### config.mk
export PLATFORM = ihp-sg13g2
export DESIGN_NAME = tachyon_fetch_arbiter_flat
export DESIGN_NICKNAME = d
export VERILOG_FILES = /design/src/rtl/tachyon_fetch_arbiter_if.sv /design/src/rtl/tachyon_fetch_arbiter.sv /design/src/flat_wrapper.sv
export SDC_FILE = /design/constraint.sdc
export NUM_CORES = 1
export LEC_CHECK = 0
export BUFFER_PORTS_ARGS = -buffer_cell sg13g2_buf_4
export CAP_MARGIN = 0
export CORE_UTILIZATION = 31
export CTS_CLUSTER_DIAMETER = 30
export DETAILED_ROUTE_END_ITERATION = 16
export GPL_ROUTABILITY_DRIVEN = 0
export MAX_ROUTING_LAYER = Metal4
export PLACE_DENSITY = 0.94
export SLEW_MARGIN = 40
export SYNTH_ARGS = -nofsm -noshare
export SYNTH_HDL_FRONTEND = slang
export SYNTH_SLANG_ARGS = --single-unit
### constraint.sdc
create_clock -name clk -period 1.05 [get_ports clk]
set_input_delay 0.21 -clock clk [delete_from_list [all_inputs] [get_ports clk]]
set_output_delay 0.21 -clock clk [all_outputs]
set_load 0.005 [all_outputs]
### src/rtl/tachyon_fetch_arbiter_if.sv
// Bundle of fetch-port, RAM-port and status signals shared by the fetch arbiter.
// It also carries the round-robin pointer as a debug observation point.
interface tachyon_fetch_arbiter_if #(
    parameter int NR_PORTS   = 2,
    parameter int ADDR_WIDTH = 32,
    parameter int DATA_WIDTH = 32
);
    localparam int PTR_W = (NR_PORTS > 1) ? $clog2(NR_PORTS) : 1;

    // Handshake: a port's request is taken in the cycle its req_gnt bit is high.
    // The requester holds req_en/req_addr until that cycle. rsp_valid then pulses
    // for exactly one cycle, RAM_LAT cycles later. There is no response backpressure.
    logic [NR_PORTS-1:0]                  req_en;
    logic [NR_PORTS*(ADDR_WIDTH-2)-1:0]   req_addr;
    logic [NR_PORTS-1:0]                  port_mask;
    logic [NR_PORTS-1:0]                  req_gnt;
    logic [NR_PORTS-1:0]                  rsp_valid;
    logic [DATA_WIDTH-1:0]                rsp_data;
    logic                                 ram_rd_en;
    logic [ADDR_WIDTH-3:0]                ram_rd_addr;
    logic [DATA_WIDTH-1:0]                ram_rd_data;
    logic                                 busy;
    logic [PTR_W-1:0]                     dbg_rr_ptr;

    modport master (
        output req_en, req_addr, port_mask, ram_rd_data,
        input  req_gnt, rsp_valid, rsp_data, ram_rd_en, ram_rd_addr, busy, dbg_rr_ptr
    );

    modport slave (
        input  req_en, req_addr, port_mask, ram_rd_data,
        output req_gnt, rsp_valid, rsp_data, ram_rd_en, ram_rd_addr, busy, dbg_rr_ptr
    );
endinterface

### src/rtl/tachyon_fetch_arbiter.sv
// Round-robin arbiter sharing one synchronous-read RAM port between NR_PORTS fetch ports.
// Each response is routed back by a one-hot grant pipeline that matches the RAM latency.
module tachyon_fetch_arbiter #(
    parameter int NR_PORTS   = 2,
    parameter int ADDR_WIDTH = 32,
    parameter int DATA_WIDTH = 32,
    parameter int RAM_LAT    = 1
) (
    input  logic                   clk,
    input  logic                   rst,
    tachyon_fetch_arbiter_if.slave bus
);
    localparam int WA    = ADDR_WIDTH - 2;
    localparam int PTR_W = (NR_PORTS > 1) ? $clog2(NR_PORTS) : 1;

    logic [NR_PORTS-1:0]   eligible;
    logic [NR_PORTS-1:0]   gnt;
    logic [PTR_W-1:0]      gnt_idx;
    logic [PTR_W-1:0]      scan_idx;
    logic [PTR_W-1:0]      rr_ptr;
    logic                  found;
    logic [WA-1:0]         ram_addr;
    logic [DATA_WIDTH-1:0] rd_data;
    logic                  in_flight;
    logic [NR_PORTS-1:0]   rsp_pipe [RAM_LAT];

    assign eligible = bus.req_en & ~bus.port_mask;

    // Scan from rr_ptr upward with wrap. Grants are suppressed while reset is held.
    always_comb begin
        gnt      = '0;
        gnt_idx  = '0;
        scan_idx = '0;
        found    = 1'b0;
        for (int o = 0; o < NR_PORTS; o++) begin
            scan_idx = PTR_W'((int'(rr_ptr) + o) % NR_PORTS);
            if (!found && !rst && eligible[scan_idx]) begin
                gnt[scan_idx] = 1'b1;
                gnt_idx       = scan_idx;
                found         = 1'b1;
            end
        end
    end

    always_comb begin
        ram_addr = '0;
        for (int i = 0; i < NR_PORTS; i++) begin
            if (gnt[i]) ram_addr = bus.req_addr[i*WA +: WA];
        end
    end

    generate
        if (NR_PORTS > 1) begin : g_ptr
            always_ff @(posedge clk or posedge rst) begin
                if (rst)        rr_ptr <= '0;
                else if (found) rr_ptr <= (gnt_idx == PTR_W'(NR_PORTS - 1)) ? '0
                                                                             : gnt_idx + PTR_W'(1);
            end
        end else begin : g_no_ptr
            assign rr_ptr = '0;
        end
    endgenerate

    // Each stage carries the one-hot owner of the RAM read issued that many cycles ago.
    always_ff @(posedge clk or posedge rst) begin
        if (rst) begin
            for (int j = 0; j < RAM_LAT; j++) rsp_pipe[j] <= '0;
        end else begin
            rsp_pipe[0] <= gnt;
            for (int j = 1; j < RAM_LAT; j++) rsp_pipe[j] <= rsp_pipe[j-1];
        end
    end

    always_comb begin
        in_flight = 1'b0;
        for (int j = 0; j < RAM_LAT; j++) in_flight = in_flight | (|rsp_pipe[j]);
    end

    assign rd_data         = bus.ram_rd_data;
    assign bus.req_gnt     = gnt;
    assign bus.ram_rd_en   = |gnt;
    assign bus.ram_rd_addr = ram_addr;
    assign bus.rsp_valid   = rsp_pipe[RAM_LAT-1];
    assign bus.rsp_data    = rd_data;
    assign bus.busy        = in_flight;
    assign bus.dbg_rr_ptr  = rr_ptr;
endmodule
### src/flat_wrapper.sv
// flat-port wrapper written by rule: the top's interface ports become plain ports
module tachyon_fetch_arbiter_flat 
#(
    parameter int NR_PORTS   = 2,
    parameter int ADDR_WIDTH = 32,
    parameter int DATA_WIDTH = 32,
    parameter int RAM_LAT    = 1
)
  (clk, rst, bus_req_en, bus_req_addr, bus_port_mask, bus_ram_rd_data, bus_req_gnt, bus_rsp_valid, bus_rsp_data, bus_ram_rd_en, bus_ram_rd_addr, bus_busy, bus_dbg_rr_ptr);
  tachyon_fetch_arbiter_if #(.NR_PORTS(NR_PORTS), .ADDR_WIDTH(ADDR_WIDTH), .DATA_WIDTH(DATA_WIDTH)) bus_i ();
  input  logic clk;
  input  logic rst;
  input wire logic [$bits(bus_i.req_en)-1:0] bus_req_en;
  input wire logic [$bits(bus_i.req_addr)-1:0] bus_req_addr;
  input wire logic [$bits(bus_i.port_mask)-1:0] bus_port_mask;
  input wire logic [$bits(bus_i.ram_rd_data)-1:0] bus_ram_rd_data;
  output wire logic [$bits(bus_i.req_gnt)-1:0] bus_req_gnt;
  output wire logic [$bits(bus_i.rsp_valid)-1:0] bus_rsp_valid;
  output wire logic [$bits(bus_i.rsp_data)-1:0] bus_rsp_data;
  output wire logic [$bits(bus_i.ram_rd_en)-1:0] bus_ram_rd_en;
  output wire logic [$bits(bus_i.ram_rd_addr)-1:0] bus_ram_rd_addr;
  output wire logic [$bits(bus_i.busy)-1:0] bus_busy;
  output wire logic [$bits(bus_i.dbg_rr_ptr)-1:0] bus_dbg_rr_ptr;
  assign bus_i.req_en = bus_req_en;
  assign bus_i.req_addr = bus_req_addr;
  assign bus_i.port_mask = bus_port_mask;
  assign bus_i.ram_rd_data = bus_ram_rd_data;
  assign bus_req_gnt = bus_i.req_gnt;
  assign bus_rsp_valid = bus_i.rsp_valid;
  assign bus_rsp_data = bus_i.rsp_data;
  assign bus_ram_rd_en = bus_i.ram_rd_en;
  assign bus_ram_rd_addr = bus_i.ram_rd_addr;
  assign bus_busy = bus_i.busy;
  assign bus_dbg_rr_ptr = bus_i.dbg_rr_ptr;
  tachyon_fetch_arbiter #(.NR_PORTS(NR_PORTS), .ADDR_WIDTH(ADDR_WIDTH), .DATA_WIDTH(DATA_WIDTH), .RAM_LAT(RAM_LAT)) u_core (.clk(clk), .rst(rst), .bus(bus_i));
endmodule
==> run_results.csv, run 1 <==
group,metric,value,unit
final_layout,area_growth,126,%
drt,vias,1468,
sta,finalCriticalPeriod,1130,ps
sta,drv_fanout,0,
run,max_cap_violations,0,
place,placed_cell_area,0.00316,mm²
sta,fmax,0.883,GHz
final_layout,final_cells,265,
floorplan,start_util,0.330,
power,peakVddDrop,1.38,mV
power,seqPwrFrac,0.205,
synth,yosysMostFrequentCell,"buf_1",
floorplan,die_x,107,µm
synth,syn_area_per_cell,10.2,µm²
power,p_switching,214,µW
sta,fin_ws,-82.9,ps
cts,cts_tree,"built",
floorplan,core_area,0.00487,mm²
final_layout,postLayoutCellArea,0.00363,mm²
synth,synth_common_cells,"buf_1, nand3_1, nand4_1, o21ai_1, buf_2",
grt,busiest_layer,"Metal2",
synth,synth-seq-cells,3,
cts,cts.sinks,3,
worst_setup_path,startpoint_type,"input pin",
sta,tightestPinTransition,131,ps
floorplan,ios,167,
power,power.density,231,mW/mm²
cts,cts_buffer_depth,2,
place,place_ws,-121,ps
floorplan,die_h,107,µm
status,violations,"negative setup slack",
worst_setup_path,cp_max_fo,4,
drt,vias_per_cell,5.54,
power,intPower,625,µW
floorplan,taps,0,
grt,grtUsageTotal,0.111,
cts,clk_latency,150,ps
grt,grt_max_degree,9,
worst_setup_path,arrival,920,ps
grt,grt_pass1_wl,10.2,mm
drt,drc,0,
sta,rsz0062_at_grt,"yes",
grt,metal3_usage,0.107,
worst_setup_path,worstSetupPathType,"input pin to output port",
sta,slew_headroom,0.948,
worst_setup_path,worstPathRequired,840,ps
synth,synth_top_area_frac,0.203,
drt,routed_wl,7.05,mm
final_layout,num-fill-cells,237,
sta,finalCritPeriodShare,1.08,
worst_hold_path,hold_class,"input pin to output port",
cts,numCtsBuffers,3,
sta,finalMaxSlewViolations,0,
place,dp.cells,254,
sta,finalSetupViolations,32,
synth,synth.distinct_cells,15,
cts,htreeDepth,1,
final_layout,antenna_cells,0,
worst_setup_path,r2r_setup_slack,340,ps
power,pwr-share-comb,0.625,
synth,ys_seq_area_frac,0.0914,
grt,grt_overflow,0,
synth,synth_area,0.00161,mm²
synth,yosysWarnings,1,
power,clock_power_share,0.170,
final_layout,multi_input_area,0.00100,mm²
synth,synth_nets,256,
grt,use_metal4,0.00600,
floorplan,rows,18,
synth,syn_inst,158,
drt,first_pass_iters,4,
grt,use_metal2,0.221,
sta,fin_worst_skew,0.566,ps
sta,hold_violations,0,
drt,final_antenna_net_count,0,
grt,grt_pass1_vias,1528,
floorplan,dieArea,0.0115,mm²
synth,synthTopCellsByArea,"nand4_1, buf_1, nand3_1, o21ai_1, dfrbpq_1",
final_layout,final_nets,364,
synth,synth_ff_type,"dfrbpq_1",
final_layout,layout.area.seq,149,µm²
drt,drt_first_iter_violations,86,
final_layout,drive_gt1_frac,0.558,
worst_setup_path,endpoint_kind,"output port",
cts,hold_buffers,0,
place,io_buffer_count,102,
cts,root_buffer,"buf_4",
synth,yosysTopAreaCell,"nand4_1",
place,dp_hpwl,5.90,mm
power,p_leak,124,nW
status,status,"complete, but fails checks",
grt,antenna_found_initial,0,
drt,wl_per_cell,26.6,µm
power,p_sw_frac,0.255,
-- timing repair --
item	CTS	global route
setup buffers	9	1
setup endpoints to repair	32	32
gates resized for setup	30	16
pin swaps	29	18
-- per-stage QoR --
stage	TNS (ps)	utilization	power (mW)	hold slack [ps]
6_report	-2030	0.747	0.839	420
5_1_grt	-4010	0.747	0.884	420
4_1_cts	-1550	0.712	0.802	420
3_5_place_dp	-2760	0.649	0.601	369
3_3_place_gp	-2430	0.649	0.591	368
2_1_floorplan	0	-	0.335	351
-- state kept, by name, summed over array words and instances, names as in the netlist --
| name | flops |
|---|---|
| u_core.bus.dbg_rr_ptr | 1 |
| u_core.bus.rsp_valid | 2 |
-- final timing paths --
check / start / cells past startpoint / to
setup / recovery: bus_req_en[1] / 7 / bus_ram_rd_addr[20]
hold / removal: bus_ram_rd_data[13] / 0 / bus_rsp_data[13]
setup reg to reg: u_core.bus.dbg_rr_ptr$_DFFE_PP0P_ / 5 / u_core.bus.rsp_valid[1]$_DFF_PP0_
hold reg to reg: u_core.bus.dbg_rr_ptr$_DFFE_PP0P_ / 2 / u_core.bus.dbg_rr_ptr$_DFFE_PP0P_
max in group asynchronous: rst / 5 / u_core.bus.rsp_valid[1]$_DFF_PP0_
min in group asynchronous: rst / 5 / u_core.bus.dbg_rr_ptr$_DFFE_PP0P_
-- per-layer routing --
| metal | wire, µm | vias to the layer above | share of wire |
|---|---|---|---|
| Metal3 | 2680 | 42 | 0.38 |
| Metal1 | - | 764 | - |
| Metal4 | 174 | 0 | 0.025 |
| Metal5 | 0 | - | 0 |
| Metal2 | 4190 | 662 | 0.59 |
-- power by group through the flow --
stage               Sequential (mW)  Combinational [mW]  Clock, mW
floorplan                     0.172               0.163          0
global placement              0.173               0.418          0
detailed placement            0.173               0.428          0
CTS                           0.172               0.485      0.145
global route                  0.173               0.559      0.152
finish                        0.172               0.525      0.142
-- kinds of logic after synthesis --
kind of cell | synth area share
compound gates | 0.169
buf+inv | 0.289
flops | 0.0914
mux | 0.0113
simple gates | 0.439
-- placed cells by master, fill, tap and decap left out --
| cell type | instances |
|---|---|
| and2_1 | 1 |
| and2_2 | 1 |
| buf_1 | 17 |
| buf_16 | 6 |
| buf_2 | 12 |
| buf_4 | 103 |
| buf_8 | 20 |
| dfrbpq_1 | 2 |
| dfrbpq_2 | 1 |
| inv_1 | 1 |
| inv_2 | 1 |
| mux2_1 | 1 |
| nand2_1 | 1 |
| nand3_1 | 30 |
| nand3b_1 | 1 |
| nand4_1 | 30 |
| nor2_1 | 2 |
| nor2_2 | 1 |
| nor2b_2 | 3 |
| o21ai_1 | 30 |
| or2_1 | 1 |
-- worst max-delay path, stage by stage --
cell,delay (ps)
buf_8,50
nor2b_2,150
buf_8,110
buf_2,90
nand3_1,90
o21ai_1,110
buf_4,110
-- final cells by class --
| type | instances | area share |
|---|---|---|
| clock buffer | 3 | 0.0120 |
| clock inverter | 1 | 0.00150 |
| sequential | 3 | 0.0409 |
| timing repair buffer | 155 | 0.668 |
| inverter | 1 | 0.00200 |
| multi-input combinational | 102 | 0.276 |
Power figures use the tool's default switching activity.
==> run 2: changes to the inputs <==
--- a/config.mk
+++ b/config.mk
@@ -13,6 +13,7 @@
 export GPL_ROUTABILITY_DRIVEN = 0
 export MAX_ROUTING_LAYER = Metal4
 export PLACE_DENSITY = 0.94
+export RECOVER_POWER = 100
 export SLEW_MARGIN = 40
 export SYNTH_ARGS = -nofsm -noshare
 export SYNTH_HDL_FRONTEND = slang
==> run 2 against run 1 <==
Compared with the run above: the run still ends with negative setup slack unresolved; via count unchanged; final cell count unchanged; maximum frequency about the same; worst hold slack unchanged; critical path type unchanged; largest power group unchanged.
==> run_results.csv, run 2 (same netlist as run 1, synthesis figures left out) <==
group,metric,value,unit
floorplan,die_x,107,µm
final_layout,final_common_cell,"buf_4",
status,status,"complete, but fails checks",
final_layout,final_nets,364,
run,max_cap_violations,0,
grt,antenna_found_initial,0,
floorplan,ios,167,
drt,first_pass_iters,4,
drt,final_antenna_net_count,0,
floorplan,taps,0,
drt,vias,1468,
worst_setup_path,crit_top_cell,"buf_8",
drt,wl_per_cell,26.6,µm
floorplan,die_h,107,µm
floorplan,start_util,0.330,
cts,hold_buffers,0,
worst_setup_path,arrival,920,ps
worst_hold_path,hold_start,"bus_ram_rd_data[13]",
place,io_buffer_count,102,
sta,rsz0062_at_grt,"yes",
sta,finalCritPeriodShare,1.08,
sta,fmax,0.883,GHz
drt,drt_first_iter_violations,78,
cts,cts_buffer_depth,2,
sta,finalMaxSlewViolations,0,
status,violations,"negative setup slack",
worst_hold_path,min_to,"bus_rsp_data[13]",
grt,grt_overflow,0,
place,dp_hpwl,5.90,mm
worst_setup_path,worstSetupPathType,"input pin to output port",
worst_setup_path,worstPathRequired,840,ps
final_layout,fin_util,0.747,
final_layout,postLayoutCellArea,0.00363,mm²
grt,grt_pass1_vias,1528,
sta,drv_fanout,0,
sta,finalSetupViolations,32,
cts,root_buffer,"buf_4",
power,p_leak,124,nW
worst_hold_path,whs_path_depth,0,
drt,routed_wl,7.06,mm
worst_setup_path,r2r_setup_slack,340,ps
sta,fin_ws,-82.4,ps
power,power,837,µW
grt,grtUsageTotal,0.111,
worst_setup_path,cp_slowest_cell,"nor2b_2",
cts,htreeDepth,1,
sta,finalCriticalPeriod,1130,ps
worst_setup_path,startpoint_type,"input pin",
final_layout,drive_gt1_frac,0.547,
final_layout,final_cells,265,
worst_setup_path,rr_endpoint,"u_core.bus.rsp_valid[1]$_DFF_PP0_",
power,peakVddDrop,1.38,mV
final_layout,layout_common_cells,"buf_4, nand3_1, nand4_1, o21ai_1, buf_8",
worst_hold_path,hold_class,"input pin to output port",
cts,cts_tree,"built",
grt,grt_max_degree,9,
sta,tightestPinTransition,131,ps
worst_setup_path,cp_max_fo,4,
cts,clk_latency,150,ps
place,place_ws,-121,ps
cts,cts.sinks,3,
cts,numCtsBuffers,3,
final_layout,antenna_cells,0,
worst_setup_path,r2r_start,"u_core.bus.dbg_rr_ptr$_DFFE_PP0P_",
floorplan,rows,18,
drt,vias_per_cell,5.54,
place,dp.cells,254,
worst_setup_path,cpPeakStageDelay,150,ps
grt,grt_pass1_wl,10.2,mm
floorplan,dieArea,0.0115,mm²
sta,fin_worst_skew,0.433,ps
drt,drc,0,
sta,hold_violations,0,
floorplan,core_area,0.00487,mm²
worst_setup_path,endpoint_kind,"output port",
worst_setup_path,crit_path_cell_trace,"buf_8 -> nor2b_2 -> buf_8 -> buf_2 -> nand3_1 -> o21ai_1 -> buf_4",
worst_setup_path,reg2reg_depth,5,
final_layout,largest_reg_flops,2,
place,placed_cell_area,0.00316,mm²
power,power.density,230,mW/mm²
final_layout,area_growth,126,%
sta,slew_headroom,0.948,
run 2: report_power, final:
group          internal (mW)  switching (mW)
sequential             0.167         0.00425
combinational          0.351           0.173
clock                  0.106          0.0363
run 2: worst max-delay path by stage:
stage,to,depth (start not counted),slack (ps),from
after floorplan,bus_ram_rd_addr[0],5,100,bus_req_en[0]
after global placement,bus_ram_rd_addr[16],6,-90,bus_req_en[1]
after detailed placement,bus_ram_rd_addr[2],6,-120,bus_req_en[1]
after CTS,bus_ram_rd_addr[2],7,-60,bus_req_en[0]
after global routing,bus_ram_rd_addr[9],7,-160,bus_req_en[0]
final,bus_ram_rd_addr[20],7,-80,bus_req_en[1]
run 2: per-stage QoR:
stage	setup TNS (ps)	hold slack, ps
finish	-2000	420
global route	-4010	420
CTS	-1550	420
detailed placement	-2760	369
global placement	-2430	368
floorplan	0	351
run 2: worst max-delay path, delay by kind of cell:
family / cells / cell delay, ps
and+or+nand+nor: 2 / 240
buffers and inverters: 4 / 360
AOI/OAI and AO/OA: 1 / 110
run 2: layout make-up:
cell class	count	area, µm²
Timing Repair Buffer	155	2430
Inverter	1	7.26
Clock inverter	1	5.44
Fill cell	237	1230
Sequential cell	3	149
Multi-Input combinational cell	102	1000
Clock buffer	3	43.5
run 2: per-layer routing:
metal,vias to the layer above,wire length (µm),GRT usage
Metal1,765,-,-
Metal2,664,4200,0.221
Metal3,39,2690,0.107
Metal4,0,165,0.00600
Metal5,-,0,-
run 2: what timing repair did:
item,CTS,global route
setup buffers,9,1
endpoints found under the setup margin,32,32
resized for setup,30,16
pin swaps,29,18
==> run 3: changes to the inputs <==
--- a/config.mk
+++ b/config.mk
@@ -14,6 +14,7 @@
 export MAX_ROUTING_LAYER = Metal4
 export PLACE_DENSITY = 0.94
 export RECOVER_POWER = 100
+export SKIP_LAST_GASP = 1
 export SLEW_MARGIN = 40
 export SYNTH_ARGS = -nofsm -noshare
 export SYNTH_HDL_FRONTEND = slang
==> run 3 against run 2 <==
Compared with the run above: the flow still finishes with violations (negative setup slack); clock skew about the same; final cell count unchanged; utilization about the same; sequential share of layout area about the same; clock-buffer cell count unchanged; register-to-register slack about the same; critical path depth unchanged; combinational power about the same; routed wire length down 0.64%.
==> run_results.csv, run 3 (same netlist as run 1, synthesis figures left out) <==
group,metric,value,unit
status,status,"complete, but fails checks",
status,violations,"negative setup slack",
worst_setup_path,r2r_setup_slack,350,ps
drt,dr_wl_metal4,194,µm
drt,wl_per_cell,26.5,µm
power,clock_power_share,0.171,
floorplan,core_area,0.00487,mm²
sta,finalCriticalPeriod,1140,ps
sta,finalSetupViolations,32,
drt,routed-wl-metal3,2.68,mm
final_layout,largest_reg_flops,2,
grt,grt_pass1_wl,10.2,mm
worst_setup_path,worstPathRequired,840,ps
place,dp_hpwl,5.90,mm
final_layout,postLayoutCellArea,0.00363,mm²
sta,tightestPinTransition,131,ps
grt,grt_overflow,0,
drt,vias,1479,
sta,fin_ws,-85.8,ps
cts,htreeDepth,1,
drt,first_pass_iters,4,
cts,cts_tree,"built",
final_layout,final_common_cell,"buf_4",
sta,slew_headroom,0.948,
final_layout,drive_gt1_frac,0.543,
worst_setup_path,worstSetupPathType,"input pin to output port",
worst_setup_path,arrival,930,ps
power,p_switching,213,µW
cts,cts.sinks,3,
place,io_buffer_count,102,
drt,top_layer_used,"Metal4",
final_layout,num-fill-cells,235,
worst_setup_path,endpoint_kind,"output port",
drt,final_antenna_net_count,0,
drt,wl_metal2,4.14,mm
grt,grt_max_degree,9,
floorplan,ios,167,
worst_setup_path,crit_path_cell_trace,"buf_16 -> nor2b_2 -> buf_2 -> buf_8 -> nand4_1 -> o21ai_1 -> buf_4",
grt,antenna_found_initial,0,
power,intPower,624,µW
power,seqPwrFrac,0.205,
floorplan,die_h,107,µm
place,placed_cell_area,0.00316,mm²
final_layout,area_growth,126,%
drt,routed_wl,7.01,mm
sta,rsz0062_at_grt,"yes",
cts,numCtsBuffers,3,
final_layout,antenna_cells,0,
power,power,837,µW
floorplan,dieArea,0.0115,mm²
sta,finalCritPeriodShare,1.08,
sta,fmax,0.880,GHz
drt,vias_per_cell,5.58,
sta,fin_worst_skew,0.440,ps
run,max_cap_violations,0,
grt,grtUsageTotal,0.111,
cts,cts_buffer_depth,2,
final_layout,multi_input_area,0.00100,mm²
cts,clk_latency,150,ps
cts,root_buffer,"buf_4",
sta,finalMaxSlewViolations,0,
power,power.density,230,mW/mm²
worst_setup_path,cp_slowest_cell,"nor2b_2",
grt,grt_pass1_vias,1526,
floorplan,start_util,0.330,
floorplan,die_x,107,µm
final_layout,layout_common_cells,"buf_4, nand3_1, nand4_1, o21ai_1, buf_8",
power,p_sw_frac,0.254,
sta,hold_violations,0,
worst_hold_path,hold_class,"input pin to output port",
worst_setup_path,startpoint_type,"input pin",
power,peakVddDrop,1.38,mV
drt,drc,0,
drt,drt_first_iter_violations,69,
floorplan,taps,0,
power,pwr-share-comb,0.625,
worst_setup_path,cpPeakStageDelay,140,ps
final_layout,final_nets,364,
power,p_leak,124,nW
final_layout,layout.area.seq,149,µm²
worst_setup_path,cp_max_fo,5,
floorplan,rows,18,
sta,drv_fanout,0,
cts,hold_buffers,0,
-- run 3: changes by cell type in the layout (fill, tap and decap cells not counted) --
cell   before  now
buf_1      17   18
buf_2      12   11
-- run 3: what timing repair did --
item / CTS / global route
setup buffers: 9 / 1
endpoints found under the setup margin: 32 / 33
resized for setup: 29 / 16
pin swaps: 28 / 16
-- run 3: layout make-up --
class	count	share of cell area
clock buffers	3	0.0120
clock inverters	1	0.00150
inverters	1	0.00200
multi-input cells	102	0.276
flip-flops and latches	3	0.0410
repair buffers	155	0.668
-- run 3: stage by stage --
step	worst slack, ps	TNS [ps]	utilization	hold WS (ps)	cells
after floorplan	102	0	-	351	158
after CTS	-64.1	-1550	0.712	420	265
after global routing	-158	-4020	0.746	420	265
after detailed placement	-121	-2760	0.649	369	254
final	-85.8	-2030	0.746	420	265
after global placement	-89.7	-2430	0.649	368	254
-- run 3: worst max-delay path: cells and delay by family --
family / cells / cell delay, ps
buffers and inverters: 4 / 380
AO/OA/AOI/OAI: 1 / 80
AND/OR/NAND/NOR: 2 / 260
-- run 3: routing by layer --
metal | GRT usage | vias to the layer above
Metal3 | 0.107 | 49
Metal5 | - | -
Metal4 | 0.00600 | 0
Metal1 | - | 766
Metal2 | 0.222 | 664
-- run 3: path summary, 6_finish.rpt --
check                                                       start  cells after the start                                end
worst max-delay path                                bus_req_en[0]                      7                bus_ram_rd_addr[13]
worst min-delay path                          bus_ram_rd_data[13]                      0                   bus_rsp_data[13]
worst max register to register  u_core.bus.dbg_rr_ptr$_DFFE_PP0P_                      5  u_core.bus.rsp_valid[1]$_DFF_PP0_
worst min register to register  u_core.bus.dbg_rr_ptr$_DFFE_PP0P_                      2  u_core.bus.dbg_rr_ptr$_DFFE_PP0P_
max in group asynchronous                                     rst                      5  u_core.bus.rsp_valid[1]$_DFF_PP0_
min in group asynchronous                                     rst                      5  u_core.bus.dbg_rr_ptr$_DFFE_PP0P_
-- run 3: power groups by stage --
stage / clock network [mW] / logic, mW / registers (mW)
after floorplan: 0 / 0.163 / 0.172
after global placement: 0 / 0.418 / 0.173
after detailed placement: 0 / 0.428 / 0.173
after CTS: 0.145 / 0.485 / 0.172
after global routing: 0.152 / 0.556 / 0.172
final: 0.143 / 0.523 / 0.171
